<file path="src/rtl/control_riego.sv">
// control_riego -- irrigation sequencer between the sensor frame decoder and
// the water-pump driver.
//
// Latches each decoded humidity sample, compares it against a per-plant-type
// start threshold with a hysteresis band for stopping, drives the pump with a
// bounded on-time followed by a mandatory soak pause, and latches a fault
// after repeated on-time expiries (dry sensor or no water).
//
// Optional feature macro: RIEGO_HORARIO_EN
//   defined   : EVAL refuses to start the pump while the latched hour
//               (BCD hora_i[15:8]) lies in the night window [22h,06h).
//   undefined : hora_i is ignored.
//
// Ports
//   clk_i          system clock
//   rst_n_i        synchronous reset, active low
//   listo_i        1-cycle pulse: humedad_i/tipo_planta_i/hora_i valid
//   humedad_i      humidity sample, larger = wetter
//   tipo_planta_i  plant type selector
//   hora_i         BCD HHMM time of day
//   mod_bomba_i    pump module physically connected
//   activar_b_o    pump enable
//   regar_o        alarm/melody request
//   falla_o        latched fault
//   estado_o       FSM state code
//   ciclos_o       completed pump cycles, saturating at 255
//
// state  | code | meaning
// IDLE   | 0    | waiting for a sample
// EVAL   | 1    | one-cycle decision on the latched sample
// RIEGO  | 2    | pump on, bounded by T_ON_MAX ticks
// REPOSO | 3    | soak pause of T_REPOSO ticks, pump off
// FALLA  | 4    | fault latched, left only by reset

module control_riego #(
  parameter int unsigned TICK_CYC    = 50_000,
  parameter int unsigned T_ON_MAX    = 5000,
  parameter int unsigned T_REPOSO    = 20000,
  parameter logic [11:0] UMBRAL_BASE = 12'd800,
  parameter logic [11:0] UMBRAL_PASO = 12'd150,
  parameter logic [11:0] HIST        = 12'd200,
  parameter int unsigned FALLA_MAX   = 3
) (
  input  logic        clk_i,
  input  logic        rst_n_i,
  input  logic        listo_i,
  input  logic [11:0] humedad_i,
  input  logic [3:0]  tipo_planta_i,
  input  logic [15:0] hora_i,
  input  logic        mod_bomba_i,
  output logic        activar_b_o,
  output logic        regar_o,
  output logic        falla_o,
  output logic [2:0]  estado_o,
  output logic [7:0]  ciclos_o
);

  localparam int unsigned PW   = (TICK_CYC > 1) ? $clog2(TICK_CYC) : 1;
  localparam int unsigned TMAX = (T_ON_MAX > T_REPOSO) ? T_ON_MAX : T_REPOSO;
  localparam int unsigned TW   = $clog2(TMAX + 1);
  localparam int unsigned CW   = (FALLA_MAX > 0) ? $clog2(FALLA_MAX + 1) : 1;

  typedef enum logic [2:0] {
    IDLE   = 3'd0,
    EVAL   = 3'd1,
    RIEGO  = 3'd2,
    REPOSO = 3'd3,
    FALLA  = 3'd4
  } estado_t;

  // Free-running tick prescaler (down-counter, tick on terminal count).
  logic [PW-1:0] presc_q;
  logic          tick;

  assign tick = (presc_q == '0);

  always_ff @(posedge clk_i) begin
    if (!rst_n_i) begin
      presc_q <= '0;
    end else if (tick) begin
      presc_q <= PW'(TICK_CYC - 1);
    end else begin
      presc_q <= presc_q - PW'(1);
    end
  end

  // Sample latch and thresholds.
  logic [11:0] hum_q;
  logic [3:0]  tipo_q;
  logic        valid_q;
  logic [16:0] on_sum;
  logic [12:0] off_sum;
  logic [11:0] u_on_d;
  logic [11:0] u_off_d;
  logic [11:0] u_off_q;

  assign on_sum  = 17'(UMBRAL_BASE) + 17'(tipo_q) * 17'(UMBRAL_PASO);
  assign u_on_d  = (on_sum > 17'h00FFF) ? 12'hFFF : on_sum[11:0];
  assign off_sum = 13'(u_on_d) + 13'(HIST);
  assign u_off_d = off_sum[12] ? 12'hFFF : off_sum[11:0];

  // u_off lags the latched plant type by one cycle, so a type change carried
  // by a listo inside RIEGO only affects the stop compare from the next listo.
  always_ff @(posedge clk_i) begin
    if (!rst_n_i) begin
      hum_q   <= '0;
      tipo_q  <= '0;
      valid_q <= 1'b0;
      u_off_q <= '0;
    end else begin
      if (listo_i) begin
        hum_q   <= humedad_i;
        tipo_q  <= tipo_planta_i;
        valid_q <= 1'b1;
      end
      u_off_q <= u_off_d;
    end
  end

  // Time-of-day gate.
  logic en_ventana;

`ifdef RIEGO_HORARIO_EN
  logic [7:0] hora_h_q;
  logic       unused_hora_min;

  assign unused_hora_min = ^hora_i[7:0];

  always_ff @(posedge clk_i) begin
    if (!rst_n_i) begin
      hora_h_q <= '0;
    end else if (listo_i) begin
      hora_h_q <= hora_i[15:8];
    end
  end

  // BCD hours compare correctly as plain unsigned bytes.
  assign en_ventana = (hora_h_q >= 8'h22) || (hora_h_q < 8'h06);
`else
  logic unused_hora;

  assign unused_hora = ^hora_i;
  assign en_ventana  = 1'b0;
`endif

  // Sequencer with registered outputs.
  estado_t       estado_q;
  logic [TW-1:0] tmr_q;
  logic [CW-1:0] fallos_q;
  logic [7:0]    ciclos_q;
  logic          activar_q;
  logic          regar_q;
  logic          falla_q;

  always_ff @(posedge clk_i) begin
    if (!rst_n_i) begin
      estado_q  <= IDLE;
      tmr_q     <= '0;
      fallos_q  <= '0;
      ciclos_q  <= '0;
      activar_q <= 1'b0;
      regar_q   <= 1'b0;
      falla_q   <= 1'b0;
    end else begin
      case (estado_q)
        IDLE: begin
          if (listo_i) estado_q <= EVAL;
        end

        // EVAL runs the cycle right after the latch, before u_on could be
        // registered, so it uses the combinational threshold.
        EVAL: begin
          if (!mod_bomba_i || !valid_q || en_ventana) begin
            estado_q <= IDLE;
          end else if (hum_q < u_on_d) begin
            estado_q  <= RIEGO;
            tmr_q     <= '0;
            activar_q <= 1'b1;
            regar_q   <= 1'b1;
          end else begin
            estado_q <= IDLE;
          end
        end

        // Priority: pump removal, then wet sample, then on-time expiry.
        RIEGO: begin
          if (!mod_bomba_i) begin
            estado_q  <= IDLE;
            activar_q <= 1'b0;
            regar_q   <= 1'b0;
          end else if (listo_i && (humedad_i >= u_off_q)) begin
            estado_q  <= REPOSO;
            tmr_q     <= '0;
            fallos_q  <= '0;
            activar_q <= 1'b0;
            regar_q   <= 1'b0;
            if (ciclos_q != 8'hFF) ciclos_q <= ciclos_q + 8'd1;
          end else if (tick && (tmr_q == TW'(T_ON_MAX - 1))) begin
            estado_q  <= REPOSO;
            tmr_q     <= '0;
            activar_q <= 1'b0;
            regar_q   <= 1'b0;
            if (fallos_q != CW'(FALLA_MAX)) fallos_q <= fallos_q + CW'(1);
            if (ciclos_q != 8'hFF) ciclos_q <= ciclos_q + 8'd1;
          end else if (tick && (tmr_q != TW'(T_ON_MAX))) begin
            tmr_q <= tmr_q + TW'(1);
          end
        end

        REPOSO: begin
          if (tick) begin
            if (tmr_q == TW'(T_REPOSO - 1)) begin
              if (fallos_q == CW'(FALLA_MAX)) begin
                estado_q <= FALLA;
                falla_q  <= 1'b1;
                regar_q  <= 1'b1;
              end else begin
                estado_q <= IDLE;
              end
            end else if (tmr_q != TW'(T_REPOSO)) begin
              tmr_q <= tmr_q + TW'(1);
            end
          end
        end

        FALLA: begin
          activar_q <= 1'b0;
          regar_q   <= 1'b1;
          falla_q   <= 1'b1;
        end

        default: begin
          estado_q <= IDLE;
        end
      endcase
    end
  end

  assign activar_b_o = activar_q;
  assign regar_o     = regar_q;
  assign falla_o     = falla_q;
  assign estado_o    = estado_q;
  assign ciclos_o    = ciclos_q;

endmodule

</file>
<file path="config.mk">
export PLATFORM = ihp-sg13g2
export DESIGN_NAME = control_riego
export DESIGN_NICKNAME = d
export VERILOG_FILES = /design/src/rtl/control_riego.sv
export SDC_FILE = /design/constraint.sdc
export NUM_CORES = 1
export LEC_CHECK = 0
export BUFFER_PORTS_ARGS = -buffer_cell sg13g2_buf_4
export CAP_MARGIN = 10
export CORE_MARGIN = 22
export CORE_UTILIZATION = 64
export CTS_BUF_LIST = sg13g2_buf_16
export CTS_CLUSTER_DIAMETER = 120
export DETAILED_ROUTE_END_ITERATION = 6
export GPL_TIMING_DRIVEN = 0
export PLACE_DENSITY = 0.88
export SYNTH_ARGS = -nofsm -noshare
export SYNTH_HDL_FRONTEND = slang
export SYNTH_SLANG_ARGS = --single-unit
export TNS_END_PERCENT = 50
</file>
<file path="constraint.sdc">
create_clock -name clk_i -period 5.05 [get_ports clk_i]
set_input_delay 1.515 -clock clk_i [delete_from_list [all_inputs] [get_ports clk_i]]
set_output_delay 1.515 -clock clk_i [all_outputs]
set_load 0.1 [all_outputs]
</file>
<file path="ihp-sg13g2_excerpts/config.mk">
# Excerpt of ihp-sg13g2/config.mk
# The design's config.mk overrides what is set with ?=.
export DONT_USE_CELLS += \
sg13g2_lgcp_1 \
sg13g2_sighold \
sg13g2_slgcp_1 \
sg13g2_dfrbp_2
export IO_PLACER_V ?= Metal2
export IO_PLACER_H ?= Metal3
export CORE_MARGIN ?= 17.5
export PLACE_DENSITY ?= 0.65
export MIN_ROUTING_LAYER    ?= Metal2
export MAX_ROUTING_LAYER    ?= Metal5
</file>
<file path="ihp-sg13g2_excerpts/tech.lef">
# Excerpt of ihp-sg13g2/lef/sg13g2_tech.lef
LAYER Metal1
  TYPE ROUTING ;
  DIRECTION HORIZONTAL ;
  PITCH 0.42 ;
  WIDTH 0.16 ;
END Metal1
LAYER Metal2
  TYPE ROUTING ;
  DIRECTION VERTICAL ;
  PITCH 0.48 ;
  WIDTH 0.20 ;
END Metal2
LAYER Metal3
  TYPE ROUTING ;
  DIRECTION HORIZONTAL ;
  PITCH 0.42 ;
  WIDTH 0.20 ;
END Metal3
LAYER Metal4
  TYPE ROUTING ;
  DIRECTION VERTICAL ;
  PITCH 0.48 ;
  WIDTH 0.20 ;
END Metal4
LAYER Metal5
  TYPE ROUTING ;
  DIRECTION HORIZONTAL ;
  PITCH 0.42 ;
  WIDTH 0.20 ;
END Metal5
# Excerpt of ihp-sg13g2/lef/sg13g2_stdcell.lef
SITE CoreSite
  CLASS CORE ;
  SIZE 0.48 BY 3.78 ;
END CoreSite
</file>
<file path="ihp-sg13g2_excerpts/setRC.tcl">
# Excerpt of ihp-sg13g2/setRC.tcl
# Resistance in kohm and capacitance in pF, per um of wire. Final timing uses extracted values instead.
set_layer_rc -layer Metal2 -resistance 2.53519E-03 -capacitance 1.69121E-04
set_layer_rc -layer Metal3 -resistance 1.54329E-03 -capacitance 1.82832E-04
set_layer_rc -layer Metal4 -resistance 6.31424E-04 -capacitance 1.66454E-04
set_layer_rc -layer Metal5 -resistance 6.84051E-04 -capacitance 8.57431E-05
set_wire_rc -signal -resistance 2.07259E-03 -capacitance 1.73072E-04
set_wire_rc -clock -resistance 2.48603E-03 -capacitance 1.44812E-04
</file>
<file path="ihp-sg13g2_excerpts/cells.lib">
/* Excerpt of the cell library that the flow read, with its values unchanged. Cells: for some kinds
   of gate, the type with the most total area after synthesis of run 1. It also covers part of the
   worst setup path after synthesis of run 1. Delay tables are given for some arcs of that path, cut
   to the rows and columns near its slews and loads. Where several tables fit an arc's edges, the
   slowest sets its delay; tables that set no delay on this path are left out. Further tables are
   examples, with their first few index points only. Everything else is left out. */
/* ihp-sg13g2/lib/sg13g2_stdcell_typ_1p20V_25C.lib */
library (sg13g2_stdcell_typ_1p20V_25C) {
  delay_model : table_lookup;
  capacitive_load_unit (1,pf);
  leakage_power_unit : "1pW";
  time_unit : "1ns";
  voltage_unit : "1V";
  nom_temperature : 25;
  nom_voltage : 1.2;
  operating_conditions (sg13g2_stdcell_typ_1p20V_25C) {
    process : 1;
    temperature : 25;
    voltage : 1.2;
  }
  lu_table_template (TIMING_DELAY_7x7ds1) {
    variable_1 : input_net_transition;
    variable_2 : total_output_net_capacitance;
  }
  power_lut_template (passive_POWER_7x1ds1) {
    variable_1 : input_transition_time;
  }
  cell (sg13g2_a21oi_1) {
    area : 9.072;
    cell_leakage_power : 114.477;
    pin (Y) {
      direction : "output";
      function : "!((A1*A2)+B1)";
      max_capacitance : 0.3;
    }
    pin (A1) {
      direction : "input";
      capacitance : 0.00301392;
    }
    pin (A2) {
      direction : "input";
      capacitance : 0.00304949;
    }
    pin (B1) {
      direction : "input";
      capacitance : 0.00287829;
    }
  }
  cell (sg13g2_a221oi_1) {
    area : 14.5152;
    pin (Y) {
      direction : "output";
      function : "!((A1*A2)+(B1*B2)+C1)";
      max_capacitance : 0.3;
      timing () {
        related_pin : "B2";
        timing_sense : negative_unate;
        timing_type : combinational;
        when : "(A1 * !A2 * B1 * !C1)";
        cell_rise (TIMING_DELAY_7x7ds1) {
          index_1 ("0.0186, 0.0966");
          index_2 ("0.001, 0.0234, 0.039");
          values ( \
            "0.107336, 0.3069, 0.444153", \
            "0.136267, 0.33759, 0.475176" \
          );
        }
      }
    }
    pin (A1) {
      direction : "input";
      capacitance : 0.00296655;
    }
    pin (A2) {
      direction : "input";
      capacitance : 0.00300247;
    }
    pin (B1) {
      direction : "input";
      capacitance : 0.00292453;
    }
    pin (B2) {
      direction : "input";
      capacitance : 0.00302059;
    }
    pin (C1) {
      direction : "input";
      capacitance : 0.0028559;
    }
  }
  cell (sg13g2_and3_1) {
    area : 12.7008;
    pin (X) {
      direction : "output";
      function : "(A*B*C)";
      max_capacitance : 0.3;
      timing () {
        related_pin : "B";
        timing_sense : positive_unate;
        timing_type : combinational;
        cell_rise (TIMING_DELAY_7x7ds1) {
          index_1 ("0.0966, 0.174");
          index_2 ("0.001, 0.0234, 0.039");
          values ( \
            "0.129781, 0.205969, 0.250111", \
            "0.152556, 0.230409, 0.27465" \
          );
        }
      }
    }
    pin (A) {
      direction : "input";
      capacitance : 0.00253572;
    }
    pin (B) {
      direction : "input";
      capacitance : 0.00251441;
    }
    pin (C) {
      direction : "input";
      capacitance : 0.00252248;
    }
  }
  cell (sg13g2_dfrbpq_1) {
    area : 48.9888;
    cell_leakage_power : 510.516;
    pin (Q) {
      direction : "output";
      function : "IQ";
      max_capacitance : 0.3;
    }
    pin (CLK) {
      direction : "input";
      capacitance : 0.00276968;
      internal_power () {
        rise_power (passive_POWER_7x1ds1) {
          index_1 ("0.0186, 0.0966, 0.174");
          values ( \
            "0.0110468, 0.0106605, 0.0106869" \
          );
        }
      }
    }
    pin (D) {
      direction : "input";
      capacitance : 0.00141962;
    }
    pin (RESET_B) {
      direction : "input";
      capacitance : 0.00508666;
    }
    ff (IQ,IQN) {
      clear : "RESET_B'";
      clocked_on : "CLK";
      next_state : "D";
    }
  }
  cell (sg13g2_nand2_1) {
    area : 7.2576;
    cell_leakage_power : 81.2456;
    pin (Y) {
      direction : "output";
      function : "!(A*B)";
      max_capacitance : 0.3;
    }
    pin (A) {
      direction : "input";
      capacitance : 0.00288593;
    }
    pin (B) {
      direction : "input";
      capacitance : 0.00297812;
    }
  }
  cell (sg13g2_nor2_1) {
    area : 7.2576;
    cell_leakage_power : 82.9235;
    pin (Y) {
      direction : "output";
      function : "!(A+B)";
      max_capacitance : 0.3;
    }
    pin (A) {
      direction : "input";
      capacitance : 0.00304068;
    }
    pin (B) {
      direction : "input";
      capacitance : 0.00291906;
    }
  }
  cell (sg13g2_nor2b_1) {
    area : 9.072;
    pin (Y) {
      direction : "output";
      function : "!(A+!B_N)";
      max_capacitance : 0.3;
      timing () {
        related_pin : "B_N";
        timing_sense : positive_unate;
        timing_type : combinational;
        cell_rise (TIMING_DELAY_7x7ds1) {
          index_1 ("0.0186, 0.0966");
          index_2 ("0.001, 0.0234, 0.039");
          values ( \
            "0.0718906, 0.203199, 0.292994", \
            "0.105429, 0.236985, 0.327056" \
          );
        }
      }
    }
    pin (A) {
      direction : "input";
      capacitance : 0.00292348;
    }
    pin (B_N) {
      direction : "input";
      capacitance : 0.00226593;
    }
  }
  cell (sg13g2_o21ai_1) {
    area : 9.072;
    cell_leakage_power : 126.64;
    pin (Y) {
      direction : "output";
      function : "!((A1+A2)*B1)";
      max_capacitance : 0.3;
      timing () {
        related_pin : "B1";
        timing_sense : negative_unate;
        timing_type : combinational;
        when : "(!A1 * A2)";
        cell_rise (TIMING_DELAY_7x7ds1) {
          index_1 ("0.0186, 0.0966, 0.174");
          index_2 ("0.001, 0.0234");
          values ( \
            "0.0262113, 0.103863", \
            "0.049992, 0.147256", \
            "0.0625123, 0.18345" \
          );
        }
      }
    }
    pin (A1) {
      direction : "input";
      capacitance : 0.00337155;
    }
    pin (A2) {
      direction : "input";
      capacitance : 0.0033406;
    }
    pin (B1) {
      direction : "input";
      capacitance : 0.00320963;
    }
  }
}
</file>
* Use of the excerpt's cells after synthesis of run 1
** Instances and area
- dfrbpq_1 :: number 74, area 3625.2 µm²
- a21oi_1 :: number 56, area 508.0 µm²
- o21ai_1 :: number 55, area 499.0 µm²
- nor2_1 :: number 63, area 457.2 µm²
- nand2_1 :: number 56, area 406.4 µm²
- nor2b_1 :: number 25, area 226.8 µm²
- a221oi_1 :: number 11, area 159.7 µm²
- and3_1 :: number 5, area 63.5 µm²
- types not in the excerpt (26) :: number 233, area 2289.3 µm²
- all cells :: number 578, area 8235.1 µm²

* Worst setup path after synthesis of run 1, arc by arc
OpenSTA, ideal clock, no wires.
** Start of the path
- Path kind :: input to register
- Arrival at the input port :: 1.5150 ns
** Arcs
- nor2b_1 :: timing arc B_N -> Y, transitions rise -> rise, input transition 0.0000 ns, fanout 1, load capacitance 0.0035 pF, arc delay 0.0783 ns, arrival at the output 1.5933 ns
- o21ai_1 :: timing arc A1 -> Y, transitions rise -> fall, input transition 0.0493 ns, fanout 1, load capacitance 0.0030 pF, arc delay 0.0655 ns, arrival at the output 1.6588 ns
- a221oi_1 :: timing arc B2 -> Y, transitions fall -> rise, input transition 0.0409 ns, fanout 1, load capacitance 0.0035 pF, arc delay 0.1376 ns, arrival at the output 1.7964 ns
- o21ai_1 :: timing arc A1 -> Y, transitions rise -> fall, input transition 0.1138 ns, fanout 1, load capacitance 0.0030 pF, arc delay 0.0862 ns, arrival at the output 1.8826 ns
- a221oi_1 :: timing arc A2 -> Y, transitions fall -> rise, input transition 0.0478 ns, fanout 1, load capacitance 0.0023 pF, arc delay 0.1415 ns, arrival at the output 2.0241 ns
- buf_1 :: timing arc A -> X, transitions rise -> rise, input transition 0.0998 ns, fanout 7, load capacitance 0.0225 pF, arc delay 0.1474 ns, arrival at the output 2.1715 ns
- o21ai_1 :: timing arc A1 -> Y, transitions rise -> fall, input transition 0.1005 ns, fanout 2, load capacitance 0.0084 pF, arc delay 0.1085 ns, arrival at the output 2.2800 ns
- nor2_2 :: timing arc B -> Y, transitions fall -> rise, input transition 0.0753 ns, fanout 8, load capacitance 0.0241 pF, arc delay 0.1260 ns, arrival at the output 2.4060 ns
- and3_1 :: timing arc B -> X, transitions rise -> rise, input transition 0.1208 ns, fanout 1, load capacitance 0.0023 pF, arc delay 0.1413 ns, arrival at the output 2.5473 ns
- buf_1 :: timing arc A -> X, transitions rise -> rise, input transition 0.0321 ns, fanout 9, load capacitance 0.0279 pF, arc delay 0.1338 ns, arrival at the output 2.6811 ns
- a22oi_1 :: timing arc A2 -> Y, transitions rise -> fall, input transition 0.1219 ns, fanout 1, load capacitance 0.0031 pF, arc delay 0.0953 ns, arrival at the output 2.7764 ns
- o21ai_1 :: timing arc B1 -> Y, transitions fall -> rise, input transition 0.0588 ns, fanout 1, load capacitance 0.0014 pF, arc delay 0.0401 ns, arrival at the output 2.8165 ns
** At the end point
- Arrival :: 2.8165 ns
- Required time :: 4.9222 ns
- Path slack :: 2.1057 ns

==> metrics.txt, run 1 <==
Die X 157.4 microns; max-slew violation count 0; Detail Route Antenna Nets 0; Clk pwr share 38.9%; Tapcells 0; CP max stage delay 200 ps; Power Density 174.0 nW/um^2; leakage power 209.6 nW; GRT Residual Overflow 0; IO buf count 30; R2R depth 15; CP Depth 14; CP Launch Type primary input; Total GRT Usage 9.861%; Critical Path RT 5130 ps; Layout Utilization 81.91%; Hold/Removal Path Class flip-flop to flip-flop; post-CTS sizing 0; Critical Path, Cell by Cell buf_4, nor2b_1, o21ai_1, a221oi_1, o21ai_1, a221oi_1, buf_1, o21ai_1, nor2_2, and3_1, buf_1, buf_1, a22oi_1, o21ai_1; CTS tree built; initial antenna violation count 0; site row count 29; switching pwr 0.0003374 W; critical path arrival 3340 ps; CTS clk-pin slew, worst paths 20 ps; Post-Place Setup Slack 1621 ps; pin count of the biggest net entering global routing 17; root buffer cell buf_16; Max-slew headroom 83.25%; setup TNS 0 ps; drt wl/cell 23.81 microns; CP max-delay cell buf_1; Synth cell types 34; fin crit share 64.58%; CTS Buf Count 17; Worst VDD drop 6749 uV; Die H 157.4 microns; Final setup viols 0; postcts setup bufs 0; PnR worst setup slack 1789 ps; MaxCap Viol Count 0; Sw Share 19.06%; fin nets 759; global-route wire length before repair 27500 microns; GPL Wtd Cong 0.5053; CTS hold repair buffers 0; Synth Flop Type dfrbpq_1; Max Root-Sink Buffers 2; Synth area leader dfrbpq_1; Crit Path Class primary input to flip-flop; FF-to-FF Start tipo_q[1]$_SDFFE_PN0P_; most used cell, CP o21ai_1; worst reg2reg setup slack 2550 ps; via count 4573; Cells after Synth 578; post-DR vias/cell 6.290; Worst-Skew Late Latency 210 ps; Internal Power 0.001433 W; final count of hold timing violations 0; core area 12420 sq um; failing checks max-fanout violations; max-fanout violation count 1; Reg power frac 50.0%; Largest delay share family, worst path compound AO/OA/AOI/OAI gates; fmax 306.6 MHz; DRT Pass-1 Iters 5; status finished with violations; DP Wirelength 13030 microns; htree depth 4; Synth Register Bits 74; r2r endpoint tmr_q[13]$_SDFFE_PN0P_; share of cells above drive strength 1 9.766%; worst-margin pin slew 420.0 ps; Critical Path Source humedad_i[2]; Syn Area/Cell 14.25 sq um; n_diodes 0; Worst Setup End Kind flip-flop; drt drc 0; worst clock skew 4.247 ps; worst-path fanout max 8; Seq/Total Area, Yosys 44.02%; Post-Syn Area 8236 sq um; Layout area overhead 23.51%; Synth top area share 44.02%; Starting Density 66.32%; critical path endpoint tmr_q[13]$_SDFFE_PN0P_; CTS Sinks 74; Buf/Inv on CP 4; vias in the first global route 4303; Ys Warns 1; unrepaired setup endpoints after global routing false; top post-synthesis cells by area dfrbpq_1 (44%), a21oi_1 (6.2%), o21ai_1 (6.1%); Final Routed Wirelength 17310 microns; min Tclk post-route 3261 ps; starting DRC count in detailed routing 455; # IOs 50; total die area 24790 sq um; Comb power frac 11.1%
-- synthesized netlist by cell type (all sizes together) (12+ instances only) --
| cell type | n |
|---|---|
| nor3 | 21 |
| nand2 | 56 |
| buf | 40 |
| nand2b | 34 |
| a21oi | 56 |
| inv | 30 |
| dfrbpq | 74 |
| nor2 | 67 |
| nor2b | 27 |
| a22oi | 12 |
| xnor2 | 14 |
| o21ai | 55 |
| and2 | 14 |
| nand3 | 17 |
| nor4 | 14 |
-- cell families after synthesis --
group / Yosys count / share of synthesized area [%]
and+or+nand+nor: 275 / 29.59
xor gates and xnor gates: 19 / 3.349
muxes: 2 / 0.4406
buffers and inverters: 70 / 6.301
AOI/OAI and AO/OA: 137 / 16.21
other: 1 / 0.08813
DFF: 74 / 44.02
-- flip-flops by register name (all words and copies together) (netlist names) --
register     cells
fallos_q         2
estado_o         3
falla_o          1
tipo_q           4
tmr_q           15
activar_b_o      1
regar_o          1
valid_q          1
presc_q         16
u_off_q         11
hum_q           11
ciclos_o         8
-- placed cells by master (no fill, tap or decap), types with 25 or more instances in the layout --
cell type / count
dfrbpq_1: 74
o21ai_1: 55
nand2_1: 56
a21oi_1: 56
tiehi: 74
nor2_1: 63
buf_4: 38
nor2b_1: 25
nand2b_1: 33
inv_1: 36
buf_1: 51
-- how the worst min path moves through the flow --
| stage | from | end | slack [ps] | cells past startpoint |
|---|---|---|---|---|
| after floorplan | presc_q[3]$_SDFF_PN0_ | presc_q[3]$_SDFF_PN0_ | 280 | 2 |
| after global placement | presc_q[3]$_SDFF_PN0_ | presc_q[3]$_SDFF_PN0_ | 290 | 2 |
| after detailed placement | activar_b_o$_SDFFE_PN0P_ | activar_b_o$_SDFFE_PN0P_ | 300 | 2 |
| after CTS | presc_q[3]$_SDFF_PN0_ | presc_q[3]$_SDFF_PN0_ | 300 | 2 |
| after global routing | presc_q[15]$_SDFF_PN0_ | presc_q[15]$_SDFF_PN0_ | 320 | 2 |
| final | presc_q[12]$_SDFF_PP0_ | presc_q[12]$_SDFF_PP0_ | 300 | 2 |
-- cell type report --
type / count / area [sq um]
multi-input combinational: 433 / 4084
fill: 493 / 2246
inverter: 30 / 163.3
tie: 74 / 537.1
timing repair buffer: 53 / 602.4
clock buffer: 17 / 771.1
buffer: 40 / 355.6
sequential: 74 / 3625
clock inverter: 6 / 32.66
-- metal layers --
| layer | vias to the layer above | GRT usage, % | routed length (microns) |
|---|---|---|---|
| Metal1 | 2245 | - | - |
| Metal2 | 2041 | 26.64 | 8875 |
| Metal3 | 281 | 13.83 | 6994 |
| Metal4 | 6 | 0.6616 | 1431 |
| Metal5 | - | 0 | 7 |
-- per-stage QoR --
step | power, W | instances | hold WS [ps] | instance area, sq um
2_1_floorplan | 0.001025 | 651 | 275.8 | 8765
3_3_place_gp | 0.001064 | 681 | 286.4 | 9201
3_5_place_dp | 0.001079 | 704 | 299.8 | 9368
4_1_cts | 0.001773 | 727 | 302.1 | 10170
5_1_grt | 0.001822 | 727 | 318.2 | 10170
6_report | 0.001770 | 727 | 298.5 | 10170
-- worst min-delay path, cell delays in order, from the launching register on --
cell and delay (ps):
dfrbpq_1 170, nand2b_1 40, a21oi_1 50
-- power by group through the flow --
stage / Clock (W) / Combinational, W / Sequential (W)
floorplan: 0 / 0.000135 / 0.000890
global placement: 0 / 0.000176 / 0.000888
detailed placement: 0 / 0.000188 / 0.000891
CTS: 0.000696 / 0.000192 / 0.000886
global route: 0.000715 / 0.000217 / 0.000890
finish: 0.000688 / 0.000196 / 0.000886
Note: power is estimated with default switching activity, not from simulation.
==> run 2: changes to the inputs <==
--- a/config.mk
+++ b/config.mk
@@ -8,12 +8,12 @@
 export BUFFER_PORTS_ARGS = -buffer_cell sg13g2_buf_4
 export CAP_MARGIN = 10
 export CORE_MARGIN = 22
-export CORE_UTILIZATION = 64
+export CORE_UTILIZATION = 54
 export CTS_BUF_LIST = sg13g2_buf_16
 export CTS_CLUSTER_DIAMETER = 120
 export DETAILED_ROUTE_END_ITERATION = 6
 export GPL_TIMING_DRIVEN = 0
-export PLACE_DENSITY = 0.88
+export PLACE_DENSITY = 0.79
 export SYNTH_ARGS = -nofsm -noshare
 export SYNTH_HDL_FRONTEND = slang
 export SYNTH_SLANG_ARGS = --single-unit
==> constraint.sdc (replaced) <==
create_clock -name clk_i -period 2.65 [get_ports clk_i]
set_input_delay 0.795 -clock clk_i [delete_from_list [all_inputs] [get_ports clk_i]]
set_output_delay 0.795 -clock clk_i [all_outputs]
set_load 0.1 [all_outputs]
==> metrics.txt, run 2 (synthesis gave the netlist of run 1 again) <==
Max-slew headroom 83.54% (+0.29 points); CTS tree built; Reg power frac 50.0% (about the same); Worst Setup End Kind flip-flop; Total GRT Usage 8.254% (-1.6 points); postcts setup bufs 0 (unchanged); Crit Path Class primary input to flip-flop; share of cells above drive strength 1 9.904% (+0.14 points); leakage power 363.1 nW (+73%); fin nets 759 (unchanged); # fillers 702 (+42%); failing checks max-fanout violations; n_diodes 0 (unchanged); core area 14920 sq um (+20%); Detail Route Antenna Nets 0 (unchanged); CTS Sinks 74 (unchanged); Final setup viols 0 (unchanged); Worst VDD drop 6186 uV (-8.3%); global-route wire length before repair 27090 microns (-1.5%); min Tclk post-route 2549 ps; DP Wirelength 12820 microns (-1.6%); final count of hold timing violations 0 (unchanged); Critical Path RT 2720 ps (-2410 ps); Final Cell Area 10170 sq um (about the same); starting DRC count in detailed routing 263 (-42%); Clk pwr share 39.1% (+0.2 points); post-DR vias/cell 5.986 (-4.8%); most used cell, CP o21ai_1; CP max-delay cell a221oi_1; hold_ws 297.7 ps (-0.8740 ps); Die H 167.5 microns (+6.4%); Die X 167.5 microns (+6.4%); vias in the first global route 4314 (+0.26%); WL Metal3 6739 microns (-3.6%); Power Density 331.1 nW/um^2 (+90%); status finished with violations; worst clock skew 2.570 ps (-1.677 ps); GPL Wtd Cong 0.5019 (-0.67%); Largest delay share family, worst path compound AO/OA/AOI/OAI gates; Biggest register presc_q; # IOs 50 (unchanged); MaxCap Viol Count 0 (unchanged); GRT Residual Overflow 0 (unchanged); Tapcells 0 (unchanged); Metal4 WL post-DR 929 microns (-35%); switching pwr 0.0006373 W (+89%); DP Area 9368 sq um (unchanged); worst reg2reg setup slack 240 ps (-2310 ps); via count 4352 (-4.8%); max-fanout violation count 1 (unchanged); Layout Utilization 68.18% (-14 points); CP max stage delay 210 ps (about the same); critical path arrival 2620 ps (-720 ps); overall power 0.003368 W (+90%); most frequent cells in the layout dfrbpq_1 (74), tiehi (74), nor2_1 (63); pin count of the biggest net entering global routing 17 (unchanged); Layout area overhead 23.53% (about the same); Hold/Removal Path Class flip-flop to flip-flop; Regs by FF count presc_q x16, tmr_q x15; Internal Power 0.002730 W (+91%); Comb power frac 10.9% (-0.2 points); IO buf count 30 (unchanged); CTS Buf Count 17 (unchanged); Starting Density 55.19% (-11 points); initial antenna violation count 0 (unchanged); number of flip-flops in the largest register 16 (unchanged); drt drc 0 (unchanged); CTS hold repair buffers 0 (unchanged); worst-path fanout max 8 (unchanged); total die area 28050 sq um (+13%); Final Routed Wirelength 16500 microns (-4.7%); fmax 392.4 MHz; unrepaired setup endpoints after global routing false; site row count 32 (+10%); DRT Pass-1 Iters 4 (-1); WL Metal2 8809 microns (-0.74%); root buffer cell buf_16; htree depth 4 (unchanged); Max Root-Sink Buffers 2 (unchanged); Buf/Inv on CP 4 (unchanged); Sw Share 18.92% (-0.14 points); Critical Path, Cell by Cell buf_4, nor2b_1, o21ai_1, a221oi_1, o21ai_1, a221oi_1, buf_2, o21ai_1, nor2_2, and3_1, buf_1, buf_1, a22oi_1, o21ai_1; CP Launch Type primary input; Worst-Skew Late Latency 210 ps (about the same); max-slew violation count 0 (unchanged); drt wl/cell 22.69 microns (-4.7%); post-CTS sizing 0 (unchanged); CTS clk-pin slew, worst paths 30 ps (about the same); fin crit share 96.17%; worst-margin pin slew 412.8 ps (-7.218 ps)
-- run 2: cell types whose count changed in the layout (fill, tap and decap cells not counted) --
| cell | delta |
|---|---|
| buf_2 | +1 |
| buf_1 | -1 |
-- run 2: worst min-delay path, delay by kind of cell, from the launching register on --
| family | cells | cell delay [ps] |
|---|---|---|
| AOI/OAI and AO/OA | 1 | 50 |
| DFF | 1 | 170 |
| and+or+nand+nor | 1 | 30 |
-- run 2: area by class of cell --
| class | count | area, sq um | area share, % |
|---|---|---|---|
| Clock inverter | 6 | 32.66 | 0.3210 |
| Buffer | 40 | 357.4 | 3.513 |
| Tie cell | 74 | 537.1 | 5.279 |
| Sequential cell | 74 | 3625 | 35.63 |
| Timing Repair Buffer | 53 | 602.4 | 5.921 |
| Inverter | 30 | 163.3 | 1.605 |
| Multi-Input combinational cell | 433 | 4084 | 40.15 |
| Clock buffer | 17 | 771.1 | 7.580 |
-- run 2: per-stage QoR --
| stage | TNS (ps) | std cells | worst slack (ps) |
|---|---|---|---|
| after floorplan | 0 | 651 | 425.7 |
| after global placement | 0 | 681 | 44.58 |
| after detailed placement | -547.2 | 704 | -104.6 |
| after CTS | 0 | 727 | 104.8 |
| after global routing | 0 | 727 | 7.460 |
| final | 0 | 727 | 101.5 |
-- run 2: worst paths after layout --
| kind | depth (start not counted) | from | endpoint |
|---|---|---|---|
| worst max-delay path | 14 | humedad_i[2] | tmr_q[11]$_SDFFE_PN0P_ |
| worst min-delay path | 2 | presc_q[3]$_SDFF_PN0_ | presc_q[3]$_SDFF_PN0_ |
| worst max register to register | 15 | tipo_q[1]$_SDFFE_PN0P_ | tmr_q[11]$_SDFFE_PN0P_ |
| worst min register to register | 2 | presc_q[3]$_SDFF_PN0_ | presc_q[3]$_SDFF_PN0_ |
-- run 2: power groups by stage --
stage | registers, W | clock network (W) | logic, W
3_3_place_gp | 0.00169 | 0 | 0.000338
5_1_grt | 0.00169 | 0.00137 | 0.000410
2_1_floorplan | 0.00170 | 0 | 0.000257
3_5_place_dp | 0.00170 | 0 | 0.000359
6_report | 0.00168 | 0.00132 | 0.000366
4_1_cts | 0.00168 | 0.00133 | 0.000363
-- run 2: metal layers --
layer | global-route usage, % | vias up | part of all wire, %
Metal5 | 0 | - | 0.10
Metal4 | 0.7089 | 2 | 5.6
Metal2 | 21.94 | 1934 | 53
Metal3 | 11.69 | 170 | 41
Metal1 | - | 2246 | -
